### config.mk
export PLATFORM = asap7
export DESIGN_NAME = display_sequencer
export DESIGN_NICKNAME = d
export VERILOG_FILES = /design/src/rtl/display_seq_pkg.sv /design/src/rtl/display_sequencer_btn_debounce.sv /design/src/rtl/display_sequencer.sv
export SDC_FILE = /design/constraint.sdc
export NUM_CORES = 1
export LEC_CHECK = 0
export BUFFER_PORTS_ARGS = -buffer_cell BUFx2_ASAP7_75t_R
export CORE_MARGIN = 2
export CORE_UTILIZATION = 55
export CORNER = BC
export CTS_CLUSTER_SIZE = 25
export DETAILED_ROUTE_END_ITERATION = 8
export PLACE_DENSITY = 0.77
export RECOVER_POWER = 25
export SLEW_MARGIN = 5
export SYNTH_ARGS = -nofsm -noshare
export SYNTH_HDL_FRONTEND = slang
export SYNTH_HIERARCHICAL = 1
export SYNTH_MINIMUM_KEEP_SIZE = 0
export SYNTH_SLANG_ARGS = --single-unit
### constraint.sdc
# times in ps, capacitances in fF
create_clock -name CLOCK_50 -period 390 [get_ports CLOCK_50]
set_input_delay 39 -clock CLOCK_50 [delete_from_list [all_inputs] [get_ports CLOCK_50]]
set_output_delay 39 -clock CLOCK_50 [all_outputs]
set_load 2 [all_outputs]
### src/rtl/display_seq_pkg.sv
// Shared types and constants for the display sequencer.
// Holds the FSM and page enums, HEX3 labels, and page digit decode helpers.
package display_seq_pkg;

  typedef enum logic [1:0] {
    S_IDLE,
    S_START,
    S_WAIT,
    S_SHOW
  } state_t;

  typedef enum logic [1:0] {
    PG_A,
    PG_B,
    PG_C,
    PG_D
  } page_t;

  localparam logic [6:0] HEX3_A    = 7'b0001000;
  localparam logic [6:0] HEX3_B    = 7'b0000000;
  localparam logic [6:0] HEX3_C    = 7'b1000110;
  localparam logic [6:0] HEX3_D    = 7'b1000000;
  localparam logic [6:0] HEX3_DASH = 7'b0111111;

  localparam logic [3:0]  BCD_BLANK = 4'hF;
  localparam logic [11:0] HEX_BLANK = {3{BCD_BLANK}};

  function automatic logic [11:0] page_digits(
    input logic [43:0] s,
    input page_t       p
  );
    logic [11:0] d;
    d = HEX_BLANK;
    unique case (p)
      PG_A: d = {BCD_BLANK, s[43:36]};
      PG_B: d = s[35:24];
      PG_C: d = s[23:12];
      PG_D: d = s[11:0];
      default: d = HEX_BLANK;
    endcase
    return d;
  endfunction

  function automatic logic [6:0] page_label(
    input page_t p
  );
    logic [6:0] l;
    l = HEX3_DASH;
    unique case (p)
      PG_A: l = HEX3_A;
      PG_B: l = HEX3_B;
      PG_C: l = HEX3_C;
      PG_D: l = HEX3_D;
      default: l = HEX3_DASH;
    endcase
    return l;
  endfunction

endpackage

### src/rtl/display_sequencer_btn_debounce.sv
// Button synchronizer and debouncer; output is the accepted stable level.
// Ports: CLOCK_50, reset_n, btn (raw, async), level (debounced, 1=released).
module btn_debounce #(
  parameter int DEBOUNCE_CYCLES = 500_000
) (
  input  logic CLOCK_50,
  input  logic reset_n,
  input  logic btn,
  output logic level
);

  localparam int CW = (DEBOUNCE_CYCLES > 1) ?
                      $clog2(DEBOUNCE_CYCLES) : 1;
  localparam logic [CW-1:0] DB_LAST = CW'(DEBOUNCE_CYCLES - 1);

  logic [1:0]    sync;
  logic [CW-1:0] cnt;

  // cnt counts consecutive clocks the synced input differs from level
  always_ff @(posedge CLOCK_50 or negedge reset_n) begin
    if (!reset_n) begin
      sync  <= 2'b11;
      level <= 1'b1;
      cnt   <= '0;
    end else begin
      sync <= {sync[0], btn};
      if (sync[1] == level) begin
        cnt <= '0;
      end else if (cnt == DB_LAST) begin
        level <= sync[1];
        cnt   <= '0;
      end else begin
        cnt <= cnt + 1'b1;
      end
    end
  end

endmodule

### src/rtl/display_sequencer.sv
// Sequences conversion, snapshot capture and four-page HEX display.
// Ports: CLOCK_50, reset_n, toggleBtn, conv_done, bcd_in -> run, conv_start, page, hex_digits, hex3, conv_err.
module display_sequencer
  import display_seq_pkg::*;
#(
  parameter int DWELL_CYCLES    = 25_000_000,
  parameter int DEBOUNCE_CYCLES = 500_000,
  parameter int TIMEOUT_CYCLES  = 1024
) (
  input  logic        CLOCK_50,
  input  logic        reset_n,
  input  logic        toggleBtn,
  input  logic        conv_done,
  input  logic [43:0] bcd_in,
  output logic        run,
  output logic        conv_start,
  output logic [1:0]  page,
  output logic [11:0] hex_digits,
  output logic [6:0]  hex3,
  output logic        conv_err
);

  localparam int DW = $clog2(DWELL_CYCLES);
  localparam int TW = $clog2(TIMEOUT_CYCLES);
  localparam logic [DW-1:0] D_LAST = DW'(DWELL_CYCLES - 1);
  localparam logic [TW-1:0] T_LAST = TW'(TIMEOUT_CYCLES - 1);

  state_t        state_q, state_d;
  page_t         page_q, page_d;
  logic [DW-1:0] dcnt_q, dcnt_d;
  logic [TW-1:0] tcnt_q, tcnt_d;
  logic [43:0]   snap_q;
  logic          snap_valid_q;
  logic          snap_load;
  logic          err_set;
  logic          btn_level;
  logic          btn_prev;

  btn_debounce #(
    .DEBOUNCE_CYCLES(DEBOUNCE_CYCLES)
  ) u_db (
    .CLOCK_50(CLOCK_50),
    .reset_n (reset_n),
    .btn     (toggleBtn),
    .level   (btn_level)
  );

  assign page = page_q;

  always_comb begin
    state_d    = state_q;
    page_d     = page_q;
    dcnt_d     = dcnt_q;
    tcnt_d     = tcnt_q;
    snap_load  = 1'b0;
    err_set    = 1'b0;
    conv_start = 1'b0;
    unique case (state_q)
      S_IDLE: state_d = S_START;
      S_START: begin
        tcnt_d = '0;
        dcnt_d = '0;
        page_d = PG_A;
        if (run) begin
          conv_start = 1'b1;
          state_d    = S_WAIT;
        end else begin
          state_d = S_SHOW;
        end
      end
      S_WAIT: begin
        // conv_done wins over a timeout landing on the same cycle
        if (conv_done) begin
          snap_load = 1'b1;
          state_d   = S_SHOW;
        end else if (tcnt_q == T_LAST) begin
          err_set = 1'b1;
          state_d = S_SHOW;
        end else begin
          tcnt_d = tcnt_q + 1'b1;
        end
      end
      S_SHOW: begin
        if (dcnt_q == D_LAST) begin
          dcnt_d = '0;
          page_d = page_t'(page_q + 2'd1);
          if (page_q == PG_D) state_d = S_START;
        end else begin
          dcnt_d = dcnt_q + 1'b1;
        end
      end
      default: state_d = S_IDLE;
    endcase
  end

  always_ff @(posedge CLOCK_50 or negedge reset_n) begin
    if (!reset_n) begin
      state_q      <= S_IDLE;
      page_q       <= PG_A;
      dcnt_q       <= '0;
      tcnt_q       <= '0;
      snap_q       <= '0;
      snap_valid_q <= 1'b0;
      conv_err     <= 1'b0;
      run          <= 1'b1;
      btn_prev     <= 1'b1;
      hex_digits   <= HEX_BLANK;
      hex3         <= HEX3_DASH;
    end else begin
      state_q  <= state_d;
      page_q   <= page_d;
      dcnt_q   <= dcnt_d;
      tcnt_q   <= tcnt_d;
      btn_prev <= btn_level;
      if (btn_prev && !btn_level) run <= ~run;
      if (err_set) conv_err <= 1'b1;
      if (snap_load) begin
        snap_q       <= bcd_in;
        snap_valid_q <= 1'b1;
      end
      // keyed on page_d so page and digits move on the same edge;
      // uses the pre-load snapshot, giving 2-cycle latency from conv_done
      if (snap_valid_q) begin
        hex_digits <= page_digits(snap_q, page_d);
        hex3       <= page_label(page_d);
      end else begin
        hex_digits <= HEX_BLANK;
        hex3       <= HEX3_DASH;
      end
    end
  end

endmodule

==> Flow_metrics.wiki, run 1 <==
{| class="wikitable"
! Metric !! Value
|-
| Fin Clk Skew || 3.97 ps
|-
| Number of maximum-capacitance constraint violations || 0
|-
| Timing-limited maximum frequency || 2.77 GHz
|-
| Antenna-violating nets left || 0
|-
| Area Overhead vs Synth || 22.9%
|-
| Chip height || 16.9 um
|-
| Top area cells in the synthesized netlist || DFFASRHQNx1 (52%), AO21x1 (7.4%), NOR2x1 (4.0%)
|-
| Share of synthesized flip-flops with an asynchronous set or reset || 100%
|-
| CTS tree || done
|-
| Final hold viol count || 0
|-
| Die outline area || 284 um^2
|-
| Largest vdd supply drop || 3.23 mV
|-
| Detail-routed via count per cell || 6.80
|-
| R2r worst-path depth || 8
|-
| Area of all placed cells without fillers || 112 um^2
|-
| Netlist area before placement || 91.1 um^2
|-
| Final number of setup-violating endpoints || 0
|-
| Finished Layout Cells || 958
|-
| Share of Yosys cell area claimed by the top area cell type || 52.0%
|-
| Synthesized-area fraction occupied by and/or/nand/nor cells || 22.8%
|-
| Share of cells above drive strength 1 || 31.3%
|-
| Count of nets after finishing || 900
|-
| Slew Limit Headroom || 49.1%
|-
| Start-to-end type of the worst setup path || reg2reg
|-
| Quantity of I/O buffers inserted on ports || 71
|-
| Number of top-level pins || 72
|-
| Max Root-Sink Buffers || 2
|-
| Count of final max-slew check failures || 0
|-
| Total iterations of the first detailed-routing run || 4
|-
| Number of cells produced by synthesis || 606
|-
| Synthesized-area fraction occupied by adder cells || 0%
|-
| Synthesized-area fraction occupied by xor and xnor cells || 1.76%
|-
| Dominant combinational cell family by area after synthesis || simple AND/OR/NAND/NOR gates
|-
| Detailed-route wire length per cell || 1.91 um
|-
| Category of the worst setup path capture point || register
|-
| DP Area || 102 um^2
|-
| Worst Hold Class || in2reg
|-
| Critical Path Start Type || register
|-
| Yosys warnings || 33
|-
| Worst Hold Path Cells || 3
|-
| Portion of the post-synthesis area used by sequential elements || 52.0%
|-
| Wire length of the first global-routing pass || 2.90 mm
|-
| Compound-cell area share of the yosys netlist || 17.1%
|-
| Via count of the first global-routing pass || 5964
|-
| Total Negative Setup Slacks || 0 ps
|-
| Overflow after GRT || 0
|-
| Final worst-path setup slack || 29.4 ps
|-
| Total number of vias || 6517
|-
| PD cells || 8940 nW/um^2
|-
| Core area || 162 um^2
|-
| Cell type contributing the most total cell area after synthesis || DFFASRHQNx1
|-
| Inserted Clock Buffers || 17
|-
| Worst Hold Margin || 1.91 ps
|-
| Max Fanout on Critical Path || 21
|-
| Post-route DRC violation count || 0
|-
| Final critical delay including setup and external delays || 361 ps
|-
| Detailed Route WL || 1.83 mm
|-
| Placed Instances || 863
|-
| Root buf cell || BUFx4
|-
| Final worst path period share || 92.5%
|-
| Die boundary width || 16.9 um
|-
| Synth cell types || 37
|-
| Arrival time of the worst setup path || 406 ps
|-
| Slew @ Worst Pin || 163 ps
|-
| RSZ-0062 raised after global routing || false
|-
| Static power due to leakage || 58.9 nW
|-
| Floorplan row count || 47
|-
| Syn Area/Cell || 0.150 um^2
|-
| Status || complete, no violations
|-
| Final Wtd Congestion || 0.544
|-
| Initial standard-cell utilization of the core || 56.1%
|-
| Sink count of the clock tree || 125
|-
| First DRT Iteration DRCs || 224
|-
| Clock transition at the registers of the reported paths || 11 ps
|-
| Depth of the CTS H-tree || 4
|-
| Req. time, crit path || 436 ps
|-
| Top_reg_cell synth || DFFASRHQNx1
|-
| Pin count of the biggest net entering global routing || 83
|-
| Half-perimeter wire length after placement || 1.26 mm
|-
| Inserted Diodes || 0
|-
| Placement-stage worst setup slack || 41.7 ps
|-
| Flip-flop and latch count after synthesis || 125
|-
| GRT Resource Usage Total || 7.70%
|-
| Clock latency of the later-clocked register in the worst-skew pair || 62 ps
|}
==> worst max-delay path: stages, from the launching register on <==
cell and delay (ps):
DFFASRHQNx1 54, OR4x1 33, OR3x1 26, OR4x1 41
OR5x1 54, AND2x4 32, INVx1 54, OR4x1 25
AND3x1 19
==> synth_stat cells, types with 2 or more instances <==
master and n:
INVx1 63, AND3x1 27, OR3x4 4, OA211x2 10
OR2x2 14, OA21x2 20, OR2x4 2, DFFASRHQNx1 125
AO21x1 77, BUFx6f 2, XOR2x2 7, BUFx3 2
AND2x2 27, AND4x1 21, TIEHIx1 2, AOI211x1 8
XNOR2x2 3, AO32x1 2, NOR2x1 42, OR5x1 9
OAI21x1 28, NAND2x1 19, BUFx2 31, OR4x1 26
OR4x2 4, OR3x1 18, OR3x2 3
==> final cells by class <==
class,count,area [um^2]
Fill cell,770,50.5
Sequential cell,125,47.4
Multi-Input combinational cell,379,37.9
Timing Repair Buffer,140,10.3
Tie cell,125,5.47
Clock buffer,28,5.02
Inverter,64,2.83
Tap cell,94,2.74
Clock inverter,3,0.248
==> per-layer routing <==
layer | wire length, um | track usage (%) | vias up
M7 | 0 | 0 | -
M6 | 0 | 0 | 0
M5 | 62 | 1.93 | 0
M4 | 192 | 3.25 | 67
M3 | 943 | 15.7 | 394
M2 | 629 | 16.7 | 3600
M1 | - | - | 2456
==> cell families after synthesis <==
| logic type | count (synthesis) |
|---|---|
| other | 2 |
| AO/OA/AOI/OAI | 149 |
| XOR/XNOR | 10 |
| flip-flops | 125 |
| buffers and inverters | 100 |
| AND/OR/NAND/NOR | 220 |
==> stage by stage <==
step                util, %  power [W]
CTS                    67.8   0.000995
global placement       62.9   0.000444
floorplan                 -   0.000420
global route           68.9    0.00102
finish                 68.9    0.00100
detailed placement     62.9   0.000445
==> where the power goes <==
part / leakage (nW) / total, W / switching [W] / internal, W
combinational: 40.0 / 0.0000866 / 0.0000433 / 0.0000433
sequential: 14.1 / 0.000366 / 0.0000140 / 0.000352
clock: 4.82 / 0.000548 / 0.000193 / 0.000354
total: 58.9 / 0.00100 / 0.000251 / 0.000749
==> worst paths after layout <==
| path | startpoint | to | slack, ps |
|---|---|---|---|
| min in group asynchronous | reset_n | snap_q[33] | 19 |
| hold / removal | bcd_in[16] | snap_q[16] | 2 |
| max in group asynchronous | reset_n | u_db/sync[0] | 220 |
| setup reg to reg | dcnt_q[18] | hex_digits[9] | 29 |
| hold reg to reg | u_db/sync[0] | u_db/sync[1] | 32 |
| setup / recovery | dcnt_q[18] | hex_digits[9] | 29 |
==> registers in the layout (all words and copies together) (netlist names) <==
signal        flops
btn_prev          1
conv_err          1
dcnt_q           25
hex3              4
hex_digits       12
page              2
run               1
snap_q           44
snap_valid_q      1
state_q           2
tcnt_q           10
u_db/cnt         19
u_db/level        1
u_db/sync         2
==> layout by cell type, fill, tap and decap left out, types with 4 or more instances in the layout <==
master         n
NOR2x1        42
TIEHIx1      125
OR4x2          4
AOI211x1       8
OR3x4          4
NAND2x1       19
OR5x1          9
XOR2x2         7
AND4x1        21
OR4x1         26
AND2x2        27
AND3x1        26
BUFx2        141
OA21x2        20
DFFASRHQNx1  125
OR2x2         14
BUFx12         4
BUFx10        16
INVx1         63
OA211x2       10
AO21x1        77
OR3x1         18
OAI21x1       28
==> repair_timing <==
item / in CTS / in global routing
gates resized for setup: 0 / 0
endpoints found under the hold margin: 35 / 39
setup endpoints to repair: 0 / 0
hold buffers: 37 / 26
setup buffers: 0 / 0
No activity file was read; power rests on OpenSTA's default activity.
==> run 2, diff against run 1 <==
--- a/config.mk
+++ b/config.mk
@@ -7,11 +7,11 @@
 export LEC_CHECK = 0
 export BUFFER_PORTS_ARGS = -buffer_cell BUFx2_ASAP7_75t_R
 export CORE_MARGIN = 2
-export CORE_UTILIZATION = 55
+export CORE_UTILIZATION = 50
 export CORNER = BC
 export CTS_CLUSTER_SIZE = 25
 export DETAILED_ROUTE_END_ITERATION = 8
-export PLACE_DENSITY = 0.77
+export PLACE_DENSITY = 0.71
 export RECOVER_POWER = 25
 export SLEW_MARGIN = 5
 export SYNTH_ARGS = -nofsm -noshare
==> run 2 against run 1 <==
Net effect: critical path type unchanged; wire length is 1.9% lower; hold slack better by 0.18 ps; fmax is 1.3% higher; critical endpoint unchanged.
==> Flow_metrics.wiki, run 2 (same netlist as run 1, synthesis figures left out) <==
{| class="wikitable"
! Metric !! Value
|-
| Status || complete, no violations
|-
| Overflow after GRT || 0
|-
| Largest vdd supply drop || 3.47 mV
|-
| Wire length of the first global-routing pass || 2.90 mm
|-
| Floorplan row count || 49
|-
| Count of nets after finishing || 893
|-
| Chip height || 17.5 um
|-
| Arrival time of the worst setup path || 402 ps
|-
| Timing-limited maximum frequency || 2.81 GHz
|-
| Switch share || 24.7%
|-
| CTS tree || done
|-
| Register-to-register setup slack || 34 ps
|-
| Most common library cell in the layout ignoring fill and taps || BUFx2
|-
| Leading cell types in the layout, fill and taps excluded || BUFx2 (135), DFFASRHQNx1 (125), TIEHIx1 (125), AO21x1 (77), INVx1 (63)
|-
| Category of the worst setup path capture point || register
|-
| Req. time, crit path || 436 ps
|-
| Final critical delay including setup and external delays || 356 ps
|-
| Pin count of the biggest net entering global routing || 68
|-
| Clock latency of the later-clocked register in the worst-skew pair || 62 ps
|-
| Share of cells above drive strength 1 || 30.8%
|-
| Worst Hold Path Cells || 3
|-
| Placement-stage worst setup slack || 41.0 ps
|-
| Detailed Route WL || 1.79 mm
|-
| Die outline area || 306 um^2
|-
| Post-route DRC violation count || 0
|-
| Finished Layout Cells || 956
|-
| Root buf cell || BUFx4
|-
| Critical Path Start Type || register
|-
| Depth of the CTS H-tree || 4
|-
| PD cells || 9120 nW/um^2
|-
| First DRT Iteration DRCs || 212
|-
| Post-CTS setup-driven buffer insertion count || 0
|-
| Via count of the first global-routing pass || 5938
|-
| Static power due to leakage || 58.8 nW
|-
| Routed M2 length || 656 um
|-
| Cell breakdown of the critical path || OR4x1, OR3x1, OR4x1, OR5x1, AND2x4, INVx1, OR4x1, AND3x1
|-
| Antenna-violating nets left || 0
|-
| Start-to-end type of the worst setup path || reg2reg
|-
| Slowest stage delay, CP || 54 ps
|-
| Most frequent cell on the critical path || OR4x1
|-
| Beginning of the worst hold path || bcd_in[17]
|-
| Clk network pwr share || 55.7%
|-
| Half-perimeter wire length after placement || 1.26 mm
|-
| Busiest metal layer after global routing || M2
|-
| Detailed-route wire length per cell || 1.88 um
|-
| Total Negative Setup Slacks || 0 ps
|-
| Final Wtd Congestion || 0.535
|-
| Sink count of the clock tree || 125
|-
| Logic gate share of total power || 8.4%
|-
| Largest register by flop count || snap_q
|-
| Number of maximum-capacitance constraint violations || 0
|-
| Grt M2 use || 15.6%
|-
| Final hold viol count || 0
|-
| Worst Hold Margin || 2.10 ps
|-
| Total iterations of the first detailed-routing run || 4
|-
| Initial standard-cell utilization of the core || 51.4%
|-
| RSZ-0062 raised after global routing || false
|-
| Final core area utilization || 63.1%
|-
| R2R Path End || hex_digits[9]
|-
| Core area || 177 um^2
|-
| Inserted Clock Buffers || 17
|-
| Area Overhead vs Synth || 22.8%
|-
| Total length of routed M3 wires || 925 um
|-
| Worst Hold Class || in2reg
|-
| Number of top-level pins || 72
|-
| Endpoint of the worst hold-timing path || snap_q[17]
|-
| Cell internal power dissipation || 0.000767 W
|-
| Clock transition at the registers of the reported paths || 12 ps
|-
| R2r worst-path depth || 8
|-
| GRT Resource Usage Total || 7.22%
|-
| Quantity of I/O buffers inserted on ports || 71
|-
| Regs by FF count || snap_q: 44 flops, dcnt_q: 25 flops, u_db/cnt: 19 flops
|-
| Final worst path period share || 91.2%
|-
| Placed Instances || 868
|-
| Die boundary width || 17.5 um
|-
| NetSw || 0.000251 W
|-
| Total number of vias || 6414
|-
| Largest register FFs || 44
|-
| Crit Reg-Reg Startpoint || dcnt_q[18]
|-
| Fin Clk Skew || 3.69 ps
|-
| Slew @ Worst Pin || 283 ps
|-
| Highest-delay cell along the critical path || DFFASRHQNx1
|-
| Final number of setup-violating endpoints || 0
|-
| Count of filler cells inserted in the layout || 907
|-
| Detail Route M4 WL || 150 um
|-
| Reg power frac || 35.9%
|-
| Detail-routed via count per cell || 6.71
|-
| Max Fanout on Critical Path || 21
|-
| Max Root-Sink Buffers || 2
|-
| Final worst-path setup slack || 34.2 ps
|-
| M4 GRT Util || 2.40%
|-
| Count of final max-slew check failures || 0
|-
| GR Util M3 || 14.9%
|-
| Inserted Diodes || 0
|-
| Slew Limit Headroom || 11.5%
|}
## run 2: cell types whose count changed in the layout (fill, tap and decap cells not counted)
cell | before | now
INVx3 | 3 | 2
BUFx12 | 4 | 5
BUFx2 | 141 | 135
## run 2: per-stage QoR
| stage | area (um^2) | total power (W) |
|---|---|---|
| floorplan | 96.4 | 0.000420 |
| global placement | 102 | 0.000444 |
| detailed placement | 102 | 0.000445 |
| CTS | 111 | 0.00102 |
| global route | 112 | 0.00104 |
| finish | 112 | 0.00102 |
## run 2: worst max-delay path, delay by kind of cell (launching register included)
kind	cells	cell delay (ps)
buf+inv	1	52
flops	1	54
simple gates	7	227
## run 2: metal layers
layer | part of all wire [%] | up-vias
M1 | - | 2443
M2 | 37 | 3560
M3 | 52 | 352
M4 | 8.4 | 59
M5 | 3.5 | 0
M6 | 0 | 0
M7 | 0 | -
## run 2: how the worst max path moves through the flow
stage / from / end / slack [ps]
2_1_floorplan: dcnt_q[18] / hex_digits[10] / 94
3_3_place_gp: dcnt_q[18] / hex_digits[11] / 47
3_5_place_dp: dcnt_q[18] / hex_digits[9] / 41
4_1_cts: dcnt_q[18] / hex_digits[9] / 38
5_1_grt: dcnt_q[18] / hex_digits[9] / 24
6_report: dcnt_q[18] / hex_digits[9] / 34
## run 2: layout make-up
cell class                 instances  area [um^2]  area share, %
clock buffer                      30         5.32           4.76
clock inverter                     2        0.175          0.157
inverter                          64         2.83           2.53
multi-input combinational        379         37.9           33.9
sequential                       125         47.4           42.4
tap                               98         2.86           2.56
tie                              125         5.47           4.89
timing repair buffer             133         9.81           8.78
## run 2: what timing repair did
action	CTS	global route
hold buffers	43	13
gates resized for setup	0	0
endpoints found under the hold margin	37	15
setup endpoints to repair	0	0
## run 2: power by group through the flow
stage          sequential [W]  clock, W  combinational [W]
2_1_floorplan        0.000371         0          0.0000487
3_3_place_gp         0.000373         0          0.0000714
3_5_place_dp         0.000373         0          0.0000723
4_1_cts              0.000366  0.000570          0.0000823
5_1_grt              0.000367  0.000585          0.0000905
6_report             0.000366  0.000567          0.0000856
==> run 3, diff against run 2 <==
--- a/config.mk
+++ b/config.mk
@@ -5,13 +5,13 @@
 export SDC_FILE = /design/constraint.sdc
 export NUM_CORES = 1
 export LEC_CHECK = 0
-export BUFFER_PORTS_ARGS = -buffer_cell BUFx2_ASAP7_75t_R
 export CORE_MARGIN = 2
 export CORE_UTILIZATION = 50
 export CORNER = BC
 export CTS_CLUSTER_SIZE = 25
 export DETAILED_ROUTE_END_ITERATION = 8
-export PLACE_DENSITY = 0.71
+export DONT_BUFFER_PORTS = 1
+export PLACE_DENSITY = 0.68
 export RECOVER_POWER = 25
 export SLEW_MARGIN = 5
 export SYNTH_ARGS = -nofsm -noshare
==> run 3 against run 2 <==
Net effect: the flow now finishes with violations (max-capacitance violations, max-slew violations); largest power group unchanged; non-clock buffer count fell by 22; setup slack worse by 2.4 ps; clock skew is 0.29 ps higher.
==> Flow_metrics.wiki, run 3 (same netlist as run 1, synthesis figures left out) <==
{| class="wikitable"
! Metric !! Value
|-
| Status || finished, violations left
|-
| Violated checks || max-capacitance violations, max-slew violations
|-
| Quantity of I/O buffers inserted on ports || 0
|-
| Count of filler cells inserted in the layout || 890
|-
| Detailed-route wire length per cell || 1.93 um
|-
| Final worst path period share || 91.9%
|-
| Final hold viol count || 0
|-
| Footprint of the multi-input gates || 37.9 um^2
|-
| RSZ-0062 raised after global routing || false
|-
| Final critical delay including setup and external delays || 358 ps
|-
| Category of the worst setup path capture point || register
|-
| Overflow after GRT || 0
|-
| Inserted Diodes || 0
|-
| Largest register by flop count || snap_q
|-
| Initial standard-cell utilization of the core || 51.4%
|-
| Chip height || 17.5 um
|-
| Timing-limited maximum frequency || 2.79 GHz
|-
| Max Fanout on Critical Path || 21
|-
| PD cells || 9320 nW/um^2
|-
| Count of nets after finishing || 871
|-
| Count of final max-slew check failures || 126
|-
| Pin count of the biggest net entering global routing || 126
|-
| Total number of vias || 6336
|-
| First DRT Iteration DRCs || 139
|-
| Number of top-level pins || 72
|-
| Fin Clk Skew || 3.98 ps
|-
| Floorplan row count || 49
|-
| Arrival time of the worst setup path || 404 ps
|-
| Inserted Clock Buffers || 17
|-
| Number of maximum-capacitance constraint violations || 1
|-
| Clock transition at the registers of the reported paths || 11 ps
|-
| Via count of the first global-routing pass || 6011
|-
| Total length of routed M3 wires || 948 um
|-
| Core area || 177 um^2
|-
| Static power due to leakage || 59.0 nW
|-
| Worst Hold Class || in2reg
|-
| Routed M2 length || 630 um
|-
| CTS tree || done
|-
| Die boundary width || 17.5 um
|-
| Final number of setup-violating endpoints || 0
|-
| Total Negative Setup Slacks || 0 ps
|-
| Post-route DRC violation count || 0
|-
| Detail Route M4 WL || 164 um
|-
| Clock latency of the later-clocked register in the worst-skew pair || 62 ps
|-
| Sink count of the clock tree || 125
|-
| Root buf cell || BUFx4
|-
| Share of cells above drive strength 1 || 28.9%
|-
| Largest vdd supply drop || 3.80 mV
|-
| Area Overhead vs Synth || 21.2%
|-
| GRT Resource Usage Total || 7.23%
|-
| Slew Limit Headroom || -56.5%
|-
| Critical Path Start Type || register
|-
| Start-to-end type of the worst setup path || reg2reg
|-
| Die outline area || 306 um^2
|-
| Largest register FFs || 44
|-
| Final Wtd Congestion || 0.555
|-
| Wire length of the first global-routing pass || 2.92 mm
|-
| Register cell area after layout || 47.4 um^2
|-
| Depth of the CTS H-tree || 4
|-
| Half-perimeter wire length after placement || 1.21 mm
|-
| Detail-routed via count per cell || 6.78
|-
| Total iterations of the first detailed-routing run || 3
|-
| Regs by FF count || snap_q: 44 flops, dcnt_q: 25 flops, u_db/cnt: 19 flops
|-
| Req. time, crit path || 436 ps
|-
| Detailed Route WL || 1.80 mm
|-
| Antenna-violating nets left || 0
|-
| Slew @ Worst Pin || 501 ps
|-
| Worst Hold Margin || 2.32 ps
|-
| Max Root-Sink Buffers || 2
|-
| Leading cell types in the layout, fill and taps excluded || DFFASRHQNx1 (125), TIEHIx1 (125), BUFx2 (110), AO21x1 (77), INVx1 (63)
|}
## run 3: area by class of cell
| cell class | count | area share (%) |
|---|---|---|
| clock buffers | 27 | 4.77 |
| clock inverters | 5 | 0.410 |
| inverters | 64 | 2.56 |
| multi-input cells | 379 | 34.4 |
| flip-flops and latches | 125 | 42.9 |
| well taps | 98 | 2.59 |
| tie cells | 125 | 4.95 |
| repair buffers | 111 | 7.42 |
## run 3: path summary, 6_finish.rpt
| kind | start | to | slack (ps) | cells past startpoint |
|---|---|---|---|---|
| worst min register to register | u_db/sync[0] | u_db/sync[1] | 32 | 1 |
| min in group asynchronous | reset_n | snap_q[33] | 74 | 3 |
| max in group asynchronous | reset_n | run | 114 | 3 |
| worst min-delay path | bcd_in[32] | snap_q[32] | 2 | 3 |
| worst max register to register | dcnt_q[18] | hex_digits[8] | 32 | 8 |
| worst max-delay path | dcnt_q[18] | hex_digits[8] | 32 | 8 |
## run 3: per-layer routing
| metal | global-route usage, % | part of all wire [%] |
|---|---|---|
| M2 | 15.2 | 35 |
| M3 | 15.0 | 53 |
| M4 | 2.99 | 9.1 |
| M5 | 2.00 | 3.3 |
| M6 | 0 | 0 |
| M7 | 0 | 0 |
## run 3: what timing repair did
action / CTS / global route
setup buffers: 0 / 0
hold endpoints to repair: 171 / 12
setup endpoints to repair: 0 / 0
hold buffers: 96 / 12
## run 3: where the power goes
group	switching, W	internal (W)	leakage [nW]	total (W)
Clock	0.000202	0.000382	5.31	0.000583
Sequential	0.0000142	0.000354	14.1	0.000368
Combinational	0.0000406	0.0000369	39.6	0.0000776
## run 3: worst max-delay path: stages (launching register included)
cell         delay [ps]
DFFASRHQNx1          53
OR4x1                33
OR3x1                26
OR4x1                41
OR5x1                54
AND2x4               31
INVx1                53
OR4x1                25
AND3x1               18
## run 3: metrics by stage
step                      cell area [um^2]  setup slack, ps  util [%]  instances  total power (W)
after floorplan                       96.4             94.4         -        729         0.000420
after global placement                96.8             47.4      54.6        794         0.000422
after detailed placement              96.8             40.5      54.6        794         0.000423
after CTS                              110             36.5      61.9        922          0.00103
after global routing                   110             23.1      62.3        934          0.00106
final                                  110             31.8      62.3        934          0.00103
